This design was run with modified .lib files in place of the original ASAP7 PDK's. Gate delays, capacitances and power were changed (see the excerpt below), so these are not the results of the original ASAP7. The PDK's .lef, .gds and wire RC files are unchanged.

[config.mk]
export PLATFORM = asap7
export DESIGN_NAME = pipeline_stall_sequencer
export DESIGN_NICKNAME = d
export VERILOG_FILES = /design/src/rtl/hazard_pkg.sv /design/src/rtl/stall_sat_counter.sv /design/src/rtl/pipeline_stall_sequencer.sv
export SDC_FILE = /design/constraint.sdc
export NUM_CORES = 1
export LEC_CHECK = 0
export ABC_AREA = 1
export BUFFER_PORTS_ARGS = -buffer_cell BUFx2_ASAP7_75t_R
export CAP_MARGIN = 20
export CORE_UTILIZATION = 48
export CORNER = TC
export CTS_CLUSTER_DIAMETER = 30
export DETAILED_ROUTE_END_ITERATION = 12
export MAX_ROUTING_LAYER = M5
export PLACE_DENSITY_LB_ADDON = 0.3
export SLEW_MARGIN = 20
export SYNTH_ARGS = -nofsm -noshare
export SYNTH_HDL_FRONTEND = slang
export SYNTH_HIERARCHICAL = 1
export SYNTH_MINIMUM_KEEP_SIZE = 0
export SYNTH_SLANG_ARGS = --single-unit
export TC_NLDM_LIB_FILES = /design/modified/asap7sc7p5t_AO_RVT_TT_nldm_211120.lib /design/modified/asap7sc7p5t_INVBUF_RVT_TT_nldm_220122.lib /design/modified/asap7sc7p5t_OA_RVT_TT_nldm_211120.lib /design/modified/asap7sc7p5t_SIMPLE_RVT_TT_nldm_211120.lib /design/modified/asap7sc7p5t_SEQ_RVT_TT_nldm_220123.lib
export TNS_END_PERCENT = 100
[constraint.sdc]
# times in ps, capacitances in fF
create_clock -name clk -period 700 [get_ports clk]
set_input_delay 70 -clock clk [delete_from_list [all_inputs] [get_ports clk]]
set_output_delay 70 -clock clk [all_outputs]
set_load 5 [all_outputs]
[src/rtl/hazard_pkg.sv]
// Shared types and constants for the pipeline stall/flush sequencer.
package hazard_pkg;

  typedef enum logic {
    RUN     = 1'b0,
    MD_WAIT = 1'b1
  } state_t;

  // Width of the mul/div occupancy down-counter.
  localparam int MD_CNT_W = 8;

  // Priority ranks; a lower value wins.
  localparam logic [1:0] PRIO_BRANCH = 2'd0;
  localparam logic [1:0] PRIO_MULDIV = 2'd1;
  localparam logic [1:0] PRIO_LW     = 2'd2;
  localparam logic [1:0] PRIO_NONE   = 2'd3;

  function automatic logic [1:0] pick_winner(input logic branch,
                                             input logic muldiv,
                                             input logic lw);
    if (branch)      return PRIO_BRANCH;
    else if (muldiv) return PRIO_MULDIV;
    else if (lw)     return PRIO_LW;
    else             return PRIO_NONE;
  endfunction

endpackage

[src/rtl/stall_sat_counter.sv]
// Saturating up-counter with synchronous clear; holds at all-ones.
module stall_sat_counter #(
  parameter int W = 16
) (
  input  logic         clk,
  input  logic         clear,
  input  logic         inc,
  output logic [W-1:0] count
);

  always_ff @(posedge clk) begin
    if (clear)
      count <= '0;
    else if (inc && (count != {W{1'b1}}))
      count <= count + W'(1);
  end

endmodule

[src/rtl/pipeline_stall_sequencer.sv]
// Stall/flush scheduler: branch flush > mul/div hold > load-use bubble.
// Optional performance counters are built only when STALL_PERF_CNT_EN is defined.
module pipeline_stall_sequencer
  import hazard_pkg::*;
#(
  parameter int MULDIV_LAT = 4,
  parameter int CNT_W      = 16
) (
  input  logic             clk,
  input  logic             reset,
  input  logic             lw_stall_req,
  input  logic             branch_taken,
  input  logic             muldiv_start,
  output logic             pcwrite,
  output logic             if_id_write,
  output logic             if_id_flush,
  output logic             id_ex_write,
  output logic             id_ex_flush,
  output logic             ex_mem_flush,
  output logic             muldiv_done,
  output logic             busy,
  output logic [CNT_W-1:0] lw_stall_cnt,
  output logic [CNT_W-1:0] md_stall_cnt,
  output logic [CNT_W-1:0] flush_cnt
);

  state_t              state, state_next;
  logic [MD_CNT_W-1:0] cnt, cnt_next;
  logic [1:0]          winner;

  assign winner = pick_winner(branch_taken, muldiv_start, lw_stall_req);

  always_ff @(posedge clk) begin
    if (reset) begin
      state <= RUN;
      cnt   <= '0;
    end else begin
      state <= state_next;
      cnt   <= cnt_next;
    end
  end

  always_comb begin
    state_next   = state;
    cnt_next     = cnt;
    pcwrite      = 1'b1;
    if_id_write  = 1'b1;
    if_id_flush  = 1'b0;
    id_ex_write  = 1'b1;
    id_ex_flush  = 1'b0;
    ex_mem_flush = 1'b0;
    muldiv_done  = 1'b0;
    busy         = 1'b0;
    if (!reset) begin
      unique case (state)
        RUN: begin
          case (winner)
            PRIO_BRANCH: begin
              if_id_flush = 1'b1;
              id_ex_flush = 1'b1;
            end
            PRIO_MULDIV: begin
              pcwrite      = 1'b0;
              if_id_write  = 1'b0;
              id_ex_write  = 1'b0;
              ex_mem_flush = 1'b1;
              cnt_next     = MD_CNT_W'(MULDIV_LAT - 1);
              state_next   = MD_WAIT;
            end
            PRIO_LW: begin
              pcwrite     = 1'b0;
              if_id_write = 1'b0;
              id_ex_flush = 1'b1;
            end
            default: ;
          endcase
        end
        MD_WAIT: begin
          // EX is frozen here, so hazard inputs are not looked at.
          busy         = 1'b1;
          pcwrite      = 1'b0;
          if_id_write  = 1'b0;
          id_ex_write  = 1'b0;
          ex_mem_flush = 1'b1;
          cnt_next     = cnt - MD_CNT_W'(1);
          if (cnt == MD_CNT_W'(1)) begin
            muldiv_done = 1'b1;
            state_next  = RUN;
            cnt_next    = '0;
          end
        end
        default: state_next = RUN;
      endcase
    end
  end

`ifdef STALL_PERF_CNT_EN
  logic lw_hit, md_hold, flush_hit;

  assign lw_hit    = !reset && (state == RUN) && (winner == PRIO_LW);
  assign flush_hit = !reset && (state == RUN) && (winner == PRIO_BRANCH);
  assign md_hold   = !reset && ((state == MD_WAIT) ||
                                ((state == RUN) && (winner == PRIO_MULDIV)));

  stall_sat_counter #(.W(CNT_W)) u_lw_cnt (
    .clk(clk), .clear(reset), .inc(lw_hit), .count(lw_stall_cnt)
  );
  stall_sat_counter #(.W(CNT_W)) u_md_cnt (
    .clk(clk), .clear(reset), .inc(md_hold), .count(md_stall_cnt)
  );
  stall_sat_counter #(.W(CNT_W)) u_flush_cnt (
    .clk(clk), .clear(reset), .inc(flush_hit), .count(flush_cnt)
  );
`else
  assign lw_stall_cnt = '0;
  assign md_stall_cnt = '0;
  assign flush_cnt    = '0;
`endif

endmodule

[asap7_excerpts/config.mk]
# Some lines of asap7/config.mk
# The design's config.mk overrides what is set with ?=.
export DONT_USE_CELLS          = *x1p*_ASAP7* *xp*_ASAP7*
export DONT_USE_CELLS          += SDF* ICG*
export IO_PLACER_H             ?= M4
export IO_PLACER_V             ?= M5
export PLACE_DENSITY ?= 0.60
export MIN_ROUTING_LAYER       ?= M2
export MIN_CLK_ROUTING_LAYER   ?= M4
export MAX_ROUTING_LAYER       ?= M7
[asap7_excerpts/tech.lef]
# Some lines of asap7/lef/asap7_tech_1x_201209.lef
LAYER M1
  TYPE ROUTING ;
  DIRECTION VERTICAL ;
  PITCH 0.036 ;
  WIDTH 0.018 ;
END M1
LAYER M2
  TYPE ROUTING ;
  DIRECTION HORIZONTAL ;
  WIDTH 0.018 ;
  PITCH 0.045 0.036 ;
END M2
LAYER M3
  TYPE ROUTING ;
  DIRECTION VERTICAL ;
  PITCH 0.036 ;
  WIDTH 0.018 ;
END M3
LAYER M4
  TYPE ROUTING ;
  DIRECTION HORIZONTAL ;
  PITCH 0.048 ;
  WIDTH 0.024 ;
END M4
LAYER M5
  TYPE ROUTING ;
  DIRECTION VERTICAL ;
  PITCH 0.048 ;
  WIDTH 0.024 ;
END M5
LAYER M6
  TYPE ROUTING ;
  DIRECTION HORIZONTAL ;
  PITCH 0.064 ;
  WIDTH 0.032 ;
END M6
LAYER M7
  TYPE ROUTING ;
  DIRECTION VERTICAL ;
  PITCH 0.064 ;
  WIDTH 0.032 ;
  TYPE ROUTING ;
  DIRECTION VERTICAL ;
END M7
# Some lines of asap7/lef/asap7sc7p5t_28_R_1x_220121a.lef
SITE asap7sc7p5t
  CLASS CORE ;
  SIZE 0.054 BY 0.270 ;
END asap7sc7p5t
[asap7_excerpts/setRC.tcl]
# Some lines of asap7/setRC.tcl
# Resistance in kohm and capacitance in fF, per um of wire. Final timing uses extracted values instead.
set_layer_rc -layer M2 -resistance 4.62311E-02 -capacitance 1.84542E-01
set_layer_rc -layer M3 -resistance 3.63251E-02 -capacitance 1.53955E-01
set_layer_rc -layer M4 -resistance 2.03083E-02 -capacitance 1.89434E-01
set_layer_rc -layer M5 -resistance 1.93005E-02 -capacitance 1.71593E-01
set_layer_rc -layer M6 -resistance 1.18619E-02 -capacitance 1.76146E-01
set_layer_rc -layer M7 -resistance 1.25311E-02 -capacitance 1.47030E-01
set_wire_rc -signal -resistance 3.23151E-02 -capacitance 1.73323E-01
set_wire_rc -clock -resistance 5.13971E-02 -capacitance 1.44549E-01
[asap7_excerpts/modified/cells.lib]
/* modified .lib: these are not the original PDK's values */
/* An excerpt, not the whole library; the values are the modified ones that the flow read. It holds,
   for a selection of cell families, the type with the most total area after synthesis of the first
   run. It also covers part of the worst setup path after synthesis of the first run. Delay tables
   are given for some arcs of that path, cut to the rows and columns near its slews and loads. Where
   several tables fit an arc's edges, the slowest sets its delay; tables that set no delay on this
   path are left out. The other tables are samples, cut to their first index points. Units and
   nominal conditions, the same in each file, are given once. Everything else is left out. */
/* /design/modified/asap7sc7p5t_AO_RVT_TT_nldm_211120.lib (modified) */
library (asap7sc7p5t_AO_RVT_TT_nldm_211120) {
  delay_model : table_lookup;
  capacitive_load_unit (1,ff);
  leakage_power_unit : "1pW";
  time_unit : "1ps";
  voltage_unit : "1V";
  nom_voltage : 0.7;
  lu_table_template (delay_template_7x7_x1) {
    variable_1 : input_net_transition;
    variable_2 : total_output_net_capacitance;
  }
  cell (AOI21x1_ASAP7_75t_R) {
    area : 0.11664;
    leakage_power () {
      value : 208.213;
    }
    pin (Y) {
      direction : output;
      function : "(!A1 * !B) + (!A2 * !B)";
      timing () {
        related_pin : "B";
        timing_sense : negative_unate;
        timing_type : combinational;
        when : "(A1 * !A2)";
        cell_rise (delay_template_7x7_x1) {
          index_1 ("10, 20, 40, 80");
          index_2 ("1.44, 2.88, 5.76");
          values ( \
            "26.1664, 36.333, 56.2952", \
            "31.9031, 41.9532, 61.9808", \
            "41.4603, 53.5547, 73.8798", \
            "54.083, 70.3768, 96.3806" \
          );
        }
      }
    }
    pin (A1) {
      direction : input;
      capacitance : 0.823265;
    }
    pin (A2) {
      direction : input;
      capacitance : 0.712834;
    }
    pin (B) {
      direction : input;
      capacitance : 0.839434;
    }
  }
}
/* /design/modified/asap7sc7p5t_INVBUF_RVT_TT_nldm_220122.lib (modified) */
library (asap7sc7p5t_INVBUF_RVT_TT_nldm_211120) {
  lu_table_template (delay_template_7x7_x1) {
    variable_1 : input_net_transition;
    variable_2 : total_output_net_capacitance;
  }
  power_lut_template (power_template_7x7_x1) {
    variable_1 : input_transition_time;
    variable_2 : total_output_net_capacitance;
  }
  cell (BUFx2_ASAP7_75t_R) {
    area : 0.0729;
    leakage_power () {
      value : 244.203;
    }
    pin (Y) {
      direction : output;
      function : "A";
      timing () {
        related_pin : "A";
        timing_sense : positive_unate;
        timing_type : combinational;
        cell_rise (delay_template_7x7_x1) {
          index_1 ("80, 160");
          index_2 ("2.88, 5.76");
          values ( \
            "51.189, 59.338", \
            "64.4648, 72.7471" \
          );
        }
      }
      internal_power () {
        related_pin : "A";
        rise_power (power_template_7x7_x1) {
          index_1 ("5, 10");
          index_2 ("1.44, 2.88, 5.76");
          values ( \
            "0.133821, 0.14022, 0.145999", \
            "0.131014, 0.136882, 0.143426" \
          );
        }
      }
    }
    pin (A) {
      direction : input;
      capacitance : 0.496879;
    }
  }
  cell (BUFx6f_ASAP7_75t_R) {
    area : 0.1458;
    pin (Y) {
      direction : output;
      function : "A";
      timing () {
        related_pin : "A";
        timing_sense : positive_unate;
        timing_type : combinational;
        cell_rise (delay_template_7x7_x1) {
          index_1 ("20, 40");
          index_2 ("2.88, 5.76, 11.52");
          values ( \
            "26.2349, 29.4358, 35.0762", \
            "32.8647, 36.1636, 41.866" \
          );
        }
      }
    }
    pin (A) {
      direction : input;
      capacitance : 1.11867;
    }
  }
  cell (INVx1_ASAP7_75t_R) {
    area : 0.04374;
    leakage_power () {
      value : 76.7382;
    }
    pin (Y) {
      direction : output;
      function : "!A";
      timing () {
        related_pin : "A";
        timing_sense : negative_unate;
        timing_type : combinational;
        cell_rise (delay_template_7x7_x1) {
          index_1 ("5, 10");
          index_2 ("0.72, 1.44");
          values ( \
            "8.49579, 12.1047", \
            "10.7002, 14.2876" \
          );
        }
      }
    }
    pin (A) {
      direction : input;
      capacitance : 0.471145;
    }
  }
}
/* /design/modified/asap7sc7p5t_OA_RVT_TT_nldm_211120.lib (modified) */
library (asap7sc7p5t_OA_RVT_TT_nldm_211120) {
  lu_table_template (delay_template_7x7_x1) {
    variable_1 : input_net_transition;
    variable_2 : total_output_net_capacitance;
  }
  cell (OAI21x1_ASAP7_75t_R) {
    area : 0.11664;
    leakage_power () {
      value : 128.878;
    }
    pin (Y) {
      direction : output;
      function : "(!A1 * !A2) + (!B)";
      timing () {
        related_pin : "A1";
        timing_sense : negative_unate;
        timing_type : combinational;
        cell_rise (delay_template_7x7_x1) {
          index_1 ("5, 10, 20");
          index_2 ("0.72, 1.44");
          values ( \
            "15.8073, 20.1675", \
            "18.1284, 22.5323", \
            "22.9427, 27.5752" \
          );
        }
      }
    }
    pin (A1) {
      direction : input;
      capacitance : 1.05678;
    }
    pin (A2) {
      direction : input;
      capacitance : 0.904872;
    }
    pin (B) {
      direction : input;
      capacitance : 1.18816;
    }
  }
}
/* /design/modified/asap7sc7p5t_SIMPLE_RVT_TT_nldm_211120.lib (modified) */
library (asap7sc7p5t_SIMPLE_RVT_TT_nldm_211120) {
  lu_table_template (delay_template_7x7_x1) {
    variable_1 : input_net_transition;
    variable_2 : total_output_net_capacitance;
  }
  power_lut_template (power_template_7x7_x1) {
    variable_1 : input_transition_time;
    variable_2 : total_output_net_capacitance;
  }
  cell (AND2x4_ASAP7_75t_R) {
    area : 0.1458;
    pin (Y) {
      direction : output;
      function : "(A * B)";
      timing () {
        related_pin : "A";
        timing_sense : positive_unate;
        timing_type : combinational;
        cell_rise (delay_template_7x7_x1) {
          index_1 ("10, 20, 40");
          index_2 ("2.88, 5.76");
          values ( \
            "23.1105, 27.2148", \
            "25.6951, 29.7832", \
            "29.9512, 34.1679" \
          );
        }
      }
    }
    pin (A) {
      direction : input;
      capacitance : 0.828484;
    }
    pin (B) {
      direction : input;
      capacitance : 0.798998;
    }
  }
  cell (AND3x1_ASAP7_75t_R) {
    area : 0.08748;
    leakage_power () {
      value : 107.813;
    }
    pin (Y) {
      direction : output;
      function : "(A * B * C)";
    }
    pin (A) {
      direction : input;
      capacitance : 0.477702;
    }
    pin (B) {
      direction : input;
      capacitance : 0.447942;
    }
    pin (C) {
      direction : input;
      capacitance : 0.447355;
    }
  }
  cell (NAND2x2_ASAP7_75t_R) {
    area : 0.1458;
    leakage_power () {
      value : 299.252;
    }
    pin (Y) {
      direction : output;
      function : "(!A) + (!B)";
      timing () {
        related_pin : "A";
        timing_sense : negative_unate;
        timing_type : combinational;
        cell_rise (delay_template_7x7_x1) {
          index_1 ("5, 10, 20");
          index_2 ("1.44, 2.88, 5.76");
          values ( \
            "17.0082, 22.0178, 31.4482", \
            "19.8025, 24.7437, 34.4685", \
            "25.8161, 30.8385, 40.4842" \
          );
        }
      }
    }
    pin (A) {
      direction : input;
      capacitance : 1.46076;
    }
    pin (B) {
      direction : input;
      capacitance : 1.55004;
    }
  }
  cell (NOR2x1_ASAP7_75t_R) {
    area : 0.08748;
    leakage_power () {
      value : 98.4754;
    }
    pin (Y) {
      direction : output;
      function : "(!A * !B)";
      internal_power () {
        related_pin : "B";
        rise_power (power_template_7x7_x1) {
          index_1 ("5, 10, 20");
          index_2 ("0.72, 1.44");
          values ( \
            "0.148253, 0.151158", \
            "0.143552, 0.148023", \
            "0.140325, 0.142708" \
          );
        }
      }
    }
    pin (A) {
      direction : input;
      capacitance : 0.791074;
    }
    pin (B) {
      direction : input;
      capacitance : 0.803572;
    }
  }
  cell (NOR2x2_ASAP7_75t_R) {
    area : 0.1458;
    pin (Y) {
      direction : output;
      function : "(!A * !B)";
      timing () {
        related_pin : "B";
        timing_sense : negative_unate;
        timing_type : combinational;
        cell_fall (delay_template_7x7_x1) {
          index_1 ("10, 20");
          index_2 ("5.76, 11.52");
          values ( \
            "19.3055, 30.3981", \
            "23.4194, 34.4426" \
          );
        }
      }
    }
    pin (A) {
      direction : input;
      capacitance : 1.52532;
    }
    pin (B) {
      direction : input;
      capacitance : 1.62016;
    }
  }
  cell (OR4x1_ASAP7_75t_R) {
    area : 0.10206;
    leakage_power () {
      value : 133.24;
    }
    pin (Y) {
      direction : output;
      function : "(A) + (B) + (C) + (D)";
      timing () {
        related_pin : "A";
        timing_sense : positive_unate;
        timing_type : combinational;
        cell_rise (delay_template_7x7_x1) {
          index_1 ("5, 10");
          index_2 ("0.72, 1.44");
          values ( \
            "17.4105, 21.3652", \
            "19.5969, 23.533" \
          );
        }
      }
    }
    pin (A) {
      direction : input;
      capacitance : 0.435208;
    }
    pin (B) {
      direction : input;
      capacitance : 0.402854;
    }
    pin (C) {
      direction : input;
      capacitance : 0.399877;
    }
    pin (D) {
      direction : input;
      capacitance : 0.414079;
    }
  }
  cell (TIELOx1_ASAP7_75t_R) {
    area : 0.04374;
    leakage_power () {
      value : 1.35758;
    }
    pin (L) {
      direction : output;
      function : "0";
    }
  }
}
/* /design/modified/asap7sc7p5t_SEQ_RVT_TT_nldm_220123.lib (modified) */
library (asap7sc7p5t_SEQ_RVT_TT_nldm_220123) {
  lu_table_template (delay_template_7x7) {
    variable_1 : input_net_transition;
    variable_2 : total_output_net_capacitance;
  }
  power_lut_template (passive_power_template_7x1) {
    variable_1 : input_transition_time;
  }
  cell (DFFHQNx1_ASAP7_75t_R) {
    area : 0.2916;
    leakage_power () {
      value : 222.845;
    }
    pin (QN) {
      direction : output;
      function : "IQN";
      timing () {
        related_pin : "CLK";
        timing_sense : non_unate;
        timing_type : rising_edge;
        cell_rise (delay_template_7x7) {
          index_1 ("5, 10, 20");
          index_2 ("0.72, 1.44");
          values ( \
            "72.2038, 79.7081", \
            "74.8614, 82.3741", \
            "79.8792, 87.3941" \
          );
        }
      }
    }
    pin (CLK) {
      direction : input;
      capacitance : 0.436757;
      internal_power () {
        when : "(!D * !QN)";
        fall_power (passive_power_template_7x1) {
          index_1 ("5, 10");
          values ( \
            "0.424639, 0.4221" \
          );
        }
      }
    }
    pin (D) {
      direction : input;
      capacitance : 0.514116;
    }
    ff (IQN,IQNN) {
      clocked_on : "CLK";
      next_state : "!D";
    }
  }
}
(results with the modified .lib)
### Word-level counts from Yosys, hierarchy flattened

Cells that the tools add are included.

* add/subtract/negate cells: 1
* $mul: 0
* divide/modulo/power cells: 0
* magnitude comparators: 0
* equality and inequality tests: 4
* shift-type cells: 0
* multiplexer cells: 28
* bitwise operators: 1
* reductions and logical operators: 3

Operators with widths (count)
* 1-bit two-way mux: 19
* 8-bit two-way mux: 2
* 8-bit one-hot mux with 2 select lines: 1
* 8-bit by 1-bit equality test with 1-bit output (second input constant): 1
* 1-bit one-hot mux with 2 select lines: 4
* 8-bit by 1-bit subtractor with 8-bit output (second input constant): 1
* 2-bit two-way mux: 2
* 2-bit OR reduction: 2
* 2-bit by 1-bit equality test with 1-bit output (second input constant): 1
* 2-bit equality test (second input constant): 1
* 2-bit zero test: 1
* 2-bit by 1-bit != test with 1-bit output (second input constant): 1
* 1-bit inverter: 1

* bits in registers: 9
* latch bits: 0
* bits in writable memories: 0
* memory bits (read-only): 0
* input bits: 5
* logic and storage cells: 39
* memories: 0

### Logic depth before layout (Yosys ltp)

Gate-level depths: netlist of the first run.

* word-level depth: 8
* depth in mapped cells: 8
* gate-level depth less buffers: 7

### Worst setup path after synthesis of the first run

Ideal clock, no wire load.

* path kind: register -> output
* start point: reg state
* end point: out pcwrite
* arrival time: 291.5 ps
* data required time: 630.0 ps
* setup slack: 338.5 ps
* cell stages (with the launch flop): 6
* path through: DFFHQNx1 -> BUFx6f -> AND2x4 -> NOR2x2 -> AOI21x1 -> BUFx2

* longest elaborated chain between the ends: 3

Ends and longest elaborated chain
* start, declared: line pipeline_stall_sequencer.sv:27 `state_t state, state_next;`
* start signal, assigned: line pipeline_stall_sequencer.sv:38 `state <= state_next;`
* 1-bit inverter
* 1-bit one-hot mux with 2 select lines (*)
* 1-bit two-way mux (*)
* end, declared: line pipeline_stall_sequencer.sv:14 `output logic pcwrite,`

Mark *: on every way between the ends. The rest lies on a longest branch, timed or not.

### Worst setup path after layout of the first run

* start point: reg state
* end point: out pcwrite

* longest elaborated chain between the ends: 3

Ends and longest elaborated chain
* 1-bit inverter
* 1-bit one-hot mux with 2 select lines (*): line pipeline_stall_sequencer.sv:55 `unique case (state)`
* 1-bit two-way mux (*): line pipeline_stall_sequencer.sv:54 `if (!reset) begin`

Marked as above.

### Use of the excerpt's cells after synthesis of the first run

Cells by type
* BUFx2: count 49, area of all instances 3.572 um^2
* DFFHQNx1: count 9, area of all instances 2.624 um^2
* NOR2x1: count 13, area of all instances 1.137 um^2
* AND3x1: count 10, area of all instances 0.875 um^2
* AOI21x1: count 5, area of all instances 0.583 um^2
* NAND2x2: count 3, area of all instances 0.437 um^2
* INVx1: count 9, area of all instances 0.394 um^2
* NOR2x2: count 2, area of all instances 0.292 um^2
* OAI21x1: count 2, area of all instances 0.233 um^2
* AND2x4: count 1, area of all instances 0.146 um^2
* BUFx6f: count 1, area of all instances 0.146 um^2
* OR4x1: count 1, area of all instances 0.102 um^2
* TIELOx1: count 1, area of all instances 0.044 um^2
* types not in the excerpt (11): count 21, area of all instances 2.449 um^2
* total: count 127, area of all instances 13.035 um^2

### Slew, load and delay along the worst setup path after synthesis of the first run

Ideal clock, no wire load.

* path kind: register -> output
* launch clock arrival: 0.0 ps

Arc by arc
* DFFHQNx1: timing arc CLK -> QN, edges rise -> rise, input transition 0.0 ps, load 1.12 fF, cell delay 73.7 ps
* BUFx6f: timing arc A -> Y, edges rise -> rise, input transition 33.4 ps, load 7.07 fF, cell delay 35.2 ps
* AND2x4: timing arc A -> Y, edges rise -> rise, input transition 20.4 ps, load 2.93 fF, cell delay 25.8 ps
* NOR2x2: timing arc B -> Y, edges rise -> fall, input transition 13.5 ps, load 8.05 fF, cell delay 25.1 ps
* AOI21x1: timing arc B -> Y, edges fall -> rise, input transition 37.9 ps, load 5.50 fF, cell delay 70.8 ps
* BUFx2: timing arc A -> Y, edges rise -> rise, input transition 101.4 ps, load 5.00 fF, cell delay 60.8 ps

* arrival time: 291.5 ps
* data required time: 630.0 ps
* setup slack: 338.5 ps

(results with the modified .lib)
==> impl_metrics.toml, run 1 <==
[status]
status = "complete, no violations"

[cts]
numCtsBuffers = 3
ctsRootBufferMaster = "BUFx2"
cts_tree = "built"
cts_hold_buf = 0
cts_buffer_depth = 2
postCtsSetupBuffers = 0
htree_levels = 1
cts.sinks = 9
cts_resized = 0
clk_latency_ps = 53
clkTransAtPathRegs_ps = 24

[floorplanning]
num_io_pins = 61
core_um2 = 26.6
die_area_um2 = 52.0
fp-row-count = 19
initial_core_util_pct = 49.0
die_h_um = 7.21
die_w_um = 7.21

[finish]
final_design_area_no_fill_um2 = 13.5
fin_cells = 177
layout_common_cells = "TIELOx1 (48), BUFx2 (15), NOR2x1 (13), INVx1 (10), AND3x1 (10)"
fillers = 168
finish.utilization_pct = 50.9
num_antenna_cells = 0
seq_area_um2 = 2.62
finalNetCount = 145
drive_gt1_share_pct = 21.6
mostFrequentLayoutCell = "TIELOx1"
area_growth_pct = 3.80
multiInputGateArea_um2 = 5.90

[timing]
worstMarginPinSlew_ps = 123
fin_crit_ps = 403
rsz0062_at_grt = "no"
setup_tns_ps = 0
setup_viol = 0
finalMaxSlewViolations = 0
timing.fmax_mhz = 2480
skew_ps = 2.71
hold_viol_final = 0
layout_setup_ws_ps = 297
whs_ps = 55.9
relSlewSlack_pct = 61.6
finalCritPeriodShare_pct = 57.6

[worst_setup_path]
rrSetupSlack_ps = 402
reg2reg_from = "cnt[0]"
worstSetupEndpoint = "pcwrite"
critPathLaunch = "state"
start_kind = "register"
crit_fanout = 9
crit_path_end_kind = "output pin"
rr_endpoint = "cnt[4]"
reg2regPathDepth = 5
critPathRequiredTime_ps = 630
crit_arrival_ps = 333
criticalPathCategory = "reg -> out"

[placement]
place_ws_ps = 360
placed_cells = 173
dp_hpwl_um = 184
gp_congestion = 0.563
placed_cell_area_um2 = 13.3
numPortBuffers = 12

[synth]
ys_seq_elements = 9
syn_area_um2 = 13.0
syn_inst = 127
seq_area_frac_synth_pct = 20.1
yosysWarnings = 32
synthDistinctLibCells = 24
postSynthAreaPerCell_um2 = 0.103

[global_routing]
grt_first_pass_wirelength_um = 352
grt_max_degree = 12
grt.overflow.total = 0
grt_pass1_vias = 877
track_usage_pct = 6.98

[flow_run]
drv_cap = 0

[detailed_routing]
drc = 0
drt_iter0_drc = 5
dr_wl_m4_um = 27
drt-pass1-iter-count = 2
wl_um = 215
drtAntennaViolNets = 0
wl_m3_um = 79
vias = 823
wire_per_inst_um = 1.21
wl_m2_um = 82
via_per_inst = 4.65

[power_and_ir_drop]
power_density_nw_per_um2 = 3240
ir_drop_mv = 1.39
p_leak_nw = 11.5
power.total_uw = 43.9

[worst_hold_path]
hp-class = "in -> reg"
hold_path_depth = 2
-- how the worst min path moves through the flow --
stage                start  endpoint  slack [ps]
finish               reset    cnt[5]          56
floorplan            reset    cnt[5]          98
detailed placement  cnt[6]    cnt[6]         111
global route         reset    cnt[2]          55
global placement    cnt[6]    cnt[6]         110
CTS                  reset    cnt[2]          54
-- sequential cells by signal, indices dropped and copies added (netlist names) --
register	count
cnt	8
state	1
-- power breakdown --
| group | internal, mW | switching, mW |
|---|---|---|
| registers | 0.0125 | 0.00179 |
| logic | 0.00462 | 0.0160 |
| clock network | 0.00351 | 0.00539 |
-- final cells by class --
cell class / instances / share of cell area [%]
multi-input combinational: 54 / 43.6
timing repair buffer: 12 / 6.47
clock buffer: 3 / 1.62
tie: 48 / 15.5
tap: 38 / 8.19
inverter: 12 / 4.85
sequential: 9 / 19.4
clock inverter: 1 / 0.323
-- Yosys cell counts (all sizes together) --
library cell  number  area (µm²)
INV               12       0.656
NAND2              5       0.612
BUF               51        3.81
AOI21              5       0.583
OR4                1       0.102
DFFHQN             9        2.62
NOR3               5       0.933
OAI21              2       0.233
AND2               6       0.583
AND4               2       0.204
TIELO              1      0.0437
AOI211             1       0.175
AO21               2       0.175
AND3              10       0.875
NOR2              15        1.43
-- cell families (layout without fill, tap and decap cells) --
family | Yosys count | after routing | synth area share [%]
compound gates | 10 | 10 | 8.95
buf+inv | 63 | 28 | 34.2
simple gates | 44 | 44 | 36.4
other cells | 1 | 48 | 0.336
flops | 9 | 9 | 20.1
-- per-layer routing --
metal	up-vias	share of wire [%]	GRT usage (%)
M7	-	0	-
M6	0	0	-
M4	35	13	3.69
M3	70	37	8.63
M2	395	38	10.8
M1	323	-	-
M5	0	12	3.77
-- critical path, stage by stage (launching register included) --
cell and delay [ps]:
DFFHQNx1 134, AND2x4 41, NOR2x2 18, AOI21x1 38, BUFx2 48
No activity file was read; power rests on OpenSTA's default activity.
==> run 2: changes to the inputs <==
--- a/config.mk
+++ b/config.mk
@@ -8,7 +8,7 @@
 export ABC_AREA = 1
 export BUFFER_PORTS_ARGS = -buffer_cell BUFx2_ASAP7_75t_R
 export CAP_MARGIN = 20
-export CORE_UTILIZATION = 48
+export CORE_UTILIZATION = 45
 export CORNER = TC
 export CTS_CLUSTER_DIAMETER = 30
 export DETAILED_ROUTE_END_ITERATION = 12
==> constraint.sdc (replaced) <==
# times in ps, capacitances in fF
create_clock -name clk -period 380 [get_ports clk]
set_input_delay 38 -clock clk [delete_from_list [all_inputs] [get_ports clk]]
set_output_delay 38 -clock clk [all_outputs]
set_load 5 [all_outputs]
(results with the modified .lib)
==> run 2 against run 1 <==
Net effect: utilization shrank 1.4 points; sequential power grew 85%; combinational power grew 84%; routed wire length grew 2.8%; setup slack lost 280 ps; critical path type unchanged.
==> impl_metrics.toml, run 2 (same netlist as run 1, synthesis figures left out) <==
[placement]
gp_congestion = 0.556
place_ws_ps = 74.9
placed_cells = 173
dp_hpwl_um = 190
numPortBuffers = 12
placed_cell_area_um2 = 13.3

[worst_hold_path]
min_from = "reset"
hp-class = "in -> reg"

[worst_setup_path]
slowest_delay_ps = 131
crit_path_end_kind = "output pin"
critPathLaunch = "state"
crit_arrival_ps = 328
cp.buffers_inverters = 1
criticalPathCategory = "reg -> out"
critPathRequiredTime_ps = 342
cp_slowest_cell = "DFFHQNx2"
start_kind = "register"
crit_family = "flip-flops"
path_cells = "AND2x4, NOR2x2, AOI21x1, BUFx2"
crit_fanout = 9
reg2reg_from = "cnt[0]"

[floorplanning]
die_w_um = 7.38
die_h_um = 7.38
core_um2 = 27.4
die_area_um2 = 54.5
fp-row-count = 19
num_io_pins = 61
initial_core_util_pct = 47.5

[flow_run]
drv_cap = 0

[finish]
top_regs = "cnt (8), state (1)"
finalNetCount = 145
largest-register = "cnt"
drive_gt1_share_pct = 23.0
fin_cells = 177
area_growth_pct = 4.14
num_antenna_cells = 0
layout_common_cells = "TIELOx1 (48), BUFx2 (15), NOR2x1 (13), AND3x1 (10), INVx1 (9)"
finish.utilization_pct = 49.5
largest_reg_flops = 8
mostFrequentLayoutCell = "TIELOx1"
final_design_area_no_fill_um2 = 13.6

[detailed_routing]
via_per_inst = 4.69
drt-pass1-iter-count = 2
vias = 830
wire_per_inst_um = 1.25
drtAntennaViolNets = 0
drt_iter0_drc = 1
drc = 0
wl_um = 221

[timing]
worstMarginPinSlew_ps = 80.7
rsz0062_at_grt = "no"
finalMaxSlewViolations = 0
setup_tns_ps = 0
relSlewSlack_pct = 74.8
layout_setup_ws_ps = 14.1
skew_ps = 4.00
finalCritPeriodShare_pct = 96.3
setup_viol = 0
hold_viol_final = 0
timing.fmax_mhz = 2730
fin_crit_ps = 366

[cts]
htree_levels = 1
postCtsSetupBuffers = 0
cts_tree = "built"
cts.sinks = 9
numCtsBuffers = 3
clkTransAtPathRegs_ps = 28
clk_latency_ps = 54
cts_hold_buf = 0
cts_buffer_depth = 2
ctsRootBufferMaster = "BUFx2"

[power_and_ir_drop]
power_density_nw_per_um2 = 6070
p_leak_nw = 11.6
ir_drop_mv = 3.42

[status]
status = "complete, no violations"

[global_routing]
grt_pass1_vias = 868
grt_max_degree = 12
grt_first_pass_wirelength_um = 351
track_usage_pct = 6.61
grt.overflow.total = 0
[run 2: changes by cell type in the layout (fill, tap and decap cells not counted)]
cell / change
DFFHQNx1: -1
INVx3: +1
DFFHQNx2: +1
INVx1: -1
[run 2: path summary, 6_finish.rpt]
check	depth (start not counted)	end	slack, ps
hold / removal	2	cnt[2]	19
setup reg to reg	5	cnt[4]	83
hold reg to reg	1	cnt[0]	111
setup / recovery	4	if_id_write	14
[run 2: layout make-up]
class,instances,area (µm²)
Tie cell,48,2.10
Fill cell,174,13.9
Inverter,12,0.656
Multi-Input combinational cell,54,5.90
Clock inverter,1,0.0729
Sequential cell,9,2.64
Clock buffer,3,0.219
Timing Repair Buffer,12,0.875
Tap cell,38,1.11
[run 2: timing repair]
item / in CTS / in global routing
setup endpoints to repair: 0 / 2
hold endpoints to repair: 0 / 0
gates resized for setup: 0 / 1
[run 2: power breakdown]
part           total (mW)  internal, mW  switching [mW]
combinational      0.0381       0.00848          0.0296
clock              0.0178       0.00683          0.0110
sequential         0.0265        0.0231         0.00333
total              0.0824        0.0385          0.0440
[run 2: metrics by stage]
stage	total power, mW	hold WS, ps
after floorplan	0.0684	66.5
after global placement	0.0648	86.1
after detailed placement	0.0651	86.2
after CTS	0.0822	19.8
after global routing	0.0854	20.6
final	0.0824	19.3
[run 2: per-layer routing]
layer	GRT usage, %	share of wire, %	wire length [µm]
M2	10.3	34	75
M3	8.09	38	83
M4	3.91	14	32
M5	3.18	13	28
M6	-	0	0
M7	-	0	0
[run 2: worst register-to-register path, stage by stage, from the launching register on]
cell	delay (ps)
DFFHQNx1	111
NAND2x2	57
NOR2x2	31
NAND2x2	34
AOI21x1	29
NOR2x1	16
==> run 3: changes to the inputs <==
--- a/config.mk
+++ b/config.mk
@@ -5,11 +5,12 @@
 export SDC_FILE = /design/constraint.sdc
 export NUM_CORES = 1
 export LEC_CHECK = 0
-export ABC_AREA = 1
 export BUFFER_PORTS_ARGS = -buffer_cell BUFx2_ASAP7_75t_R
 export CAP_MARGIN = 20
+export CORE_MARGIN = 1
 export CORE_UTILIZATION = 45
 export CORNER = TC
+export CTS_BUF_LIST = BUFx8_ASAP7_75t_R
 export CTS_CLUSTER_DIAMETER = 30
 export DETAILED_ROUTE_END_ITERATION = 12
 export MAX_ROUTING_LAYER = M5
(results with the modified .lib)
==> run 3 against run 2 <==
Net effect: highest routed layer unchanged; largest cell class unchanged; cell area fell by 11%; routed wire length fell by 5.9%; final cell count shrank 9.6%; global-route usage shrank 0.28 points; synthesized area decreased by 10%; synthesized cell count decreased by 7.9%; critical endpoint is now muldiv_done; combinational power is 16% lower; utilization fell by 0.62 points.
==> impl_metrics.toml, run 3 <==
[detailed_routing]
wire_per_inst_um = 1.30
via_per_inst = 4.83
drt-pass1-iter-count = 2
drt_iter0_drc = 11
drtAntennaViolNets = 0
vias = 772
wl_um = 208
drc = 0

[worst_setup_path]
reg2reg_from = "cnt[1]"
criticalPathCategory = "reg -> out"
rrSetupSlack_ps = 74
rr_endpoint = "cnt[5]"
reg2regPathDepth = 4
critPathRequiredTime_ps = 342
crit_arrival_ps = 331
start_kind = "register"
crit_fanout = 8
crit_path_end_kind = "output pin"

[power_and_ir_drop]
ir_drop_mv = 4.03
p_leak_nw = 10.5
clock_power_share_pct = 34.0
power_density_nw_per_um2 = 7380
switching_power_uw = 38.1
intPower_uw = 50.8
sw_frac_of_total_pct = 42.9
p_seq_share_pct = 29.9
power.share.combinational_pct = 36.1

[global_routing]
grt_max_degree = 13
track_usage_pct = 6.33
grt_first_pass_wirelength_um = 317
grt_pass1_vias = 791
grt.overflow.total = 0

[worst_hold_path]
holdPathEnd = "cnt[4]"
min_from = "reset"
hold_path_depth = 2
hp-class = "in -> reg"

[floorplanning]
num_io_pins = 61
core_um2 = 24.7
die_area_um2 = 50.5
die_w_um = 7.11
fp-row-count = 18
initial_core_util_pct = 47.6
die_h_um = 7.11

[synth]
synth-main-ff-cell = "DFFHQNx1"
syn_inst = 117
async_flop_share_pct = 0
yosysWarnings = 32
ys_top_cells_by_area = "BUFx2 (33%), DFFHQNx1 (22%), OAI21x1 (4.0%)"
synthDistinctLibCells = 25
synth.top_cells.by_count = "BUFx2 (53), DFFHQNx1 (9), INVx1 (8)"
postSynthAreaPerCell_um2 = 0.100
yosysMostFrequentCell = "BUFx2"
synth.largest_area_cell = "BUFx2"
syn_area_um2 = 11.7
seq_area_frac_synth_pct = 22.4
ys_seq_elements = 9
yosys.area.top_type_share_pct = 32.9

[timing]
finalCritPeriodShare_pct = 97.1
whs_ps = 17.4
setup_viol = 0
finalMaxSlewViolations = 0
relSlewSlack_pct = 68.5
setup_tns_ps = 0
worstMarginPinSlew_ps = 101
timing.fmax_mhz = 2710
skew_ps = 1.10
rsz0062_at_grt = "no"
fin_crit_ps = 369
hold_viol_final = 0

[finish]
largest-register = "cnt"
drive_gt1_share_pct = 21.0
layout_common_cells = "TIELOx1 (48), BUFx2 (12), INVx1 (9), DFFHQNx1 (8)"
finish.utilization_pct = 48.9
finalNetCount = 130
mostFrequentLayoutCell = "TIELOx1"
largest_reg_flops = 8
fin_cells = 160
area_growth_pct = 2.73
num_antenna_cells = 0
top_regs = "cnt (8), state (1)"

[cts]
clk_latency_ps = 56
cts_tree = "built"
numCtsBuffers = 3
ctsRootBufferMaster = "BUFx8"
cts_buffer_depth = 2
cts.sinks = 9
htree_levels = 1
clkTransAtPathRegs_ps = 14

[flow_run]
drv_cap = 0

[placement]
numPortBuffers = 12
gp_congestion = 0.515
dp_hpwl_um = 177
placed_cells = 156

[status]
status = "complete, no violations"
-- run 3: final cells by class --
| type | count | area [µm²] |
|---|---|---|
| repair buffers | 12 | 0.875 |
| fillers | 155 | 12.6 |
| multi-input cells | 42 | 4.42 |
| flip-flops and latches | 9 | 2.64 |
| clock buffers | 3 | 0.525 |
| clock inverters | 1 | 0.0437 |
| well taps | 36 | 1.05 |
| inverters | 9 | 0.408 |
| tie cells | 48 | 2.10 |
-- run 3: how the worst max path moves through the flow --
stage,start,depth (start not counted),endpoint
2_1_floorplan,cnt[1],5,cnt[5]
3_3_place_gp,cnt[0],4,cnt[5]
3_5_place_dp,cnt[0],4,cnt[5]
4_1_cts,state,4,muldiv_done
5_1_grt,state,4,muldiv_done
6_report,cnt[0],4,muldiv_done
-- run 3: critical path, cell delays in order, from the launching register on --
cell,delay (ps)
DFFHQNx1,115
NOR2x1,39
AND5x1,56
AND2x2,27
BUFx2,36
-- run 3: layer usage --
layer | vias up | global-route usage (%) | wire, µm
M6 | 0 | - | 0
M1 | 300 | - | -
M3 | 75 | 8.55 | 89
M4 | 37 | 2.92 | 20
M7 | - | - | 0
M2 | 360 | 9.66 | 72
M5 | 0 | 2.99 | 26
-- run 3: cell families (layout without fill, tap and decap cells) --
| group | count (synthesis) | count (layout) | share of synthesized area (%) |
|---|---|---|---|
| flops | 9 | 9 | 22.4 |
| other cells | 1 | 48 | 0.373 |
| simple gates | 30 | 30 | 26.3 |
| buf+inv | 65 | 25 | 39.6 |
| compound gates | 12 | 12 | 11.3 |
-- run 3: repair_timing --
item	4_1_cts	5_1_grt
hold endpoints to repair	0	0
setup endpoints to repair	0	1
setup buffers	0	0
resized for setup	0	1
hold buffers	0	0
-- run 3: stage by stage --
step | total power [mW] | area, µm² | setup slack (ps)
floorplan | 0.0639 | 13.8 | 70.6
global placement | 0.0587 | 11.5 | 69.5
detailed placement | 0.0588 | 11.5 | 68.4
CTS | 0.0886 | 12.0 | 7.14
global route | 0.0918 | 12.1 | 2.38
finish | 0.0890 | 12.1 | 11.2
-- run 3: power by group through the flow --
stage	combinational (mW)	sequential (mW)	clock [mW]
after floorplan	0.0381	0.0258	0
after global placement	0.0315	0.0272	0
after detailed placement	0.0316	0.0271	0
after CTS	0.0317	0.0265	0.0304
after global routing	0.0334	0.0268	0.0316
final	0.0321	0.0266	0.0302
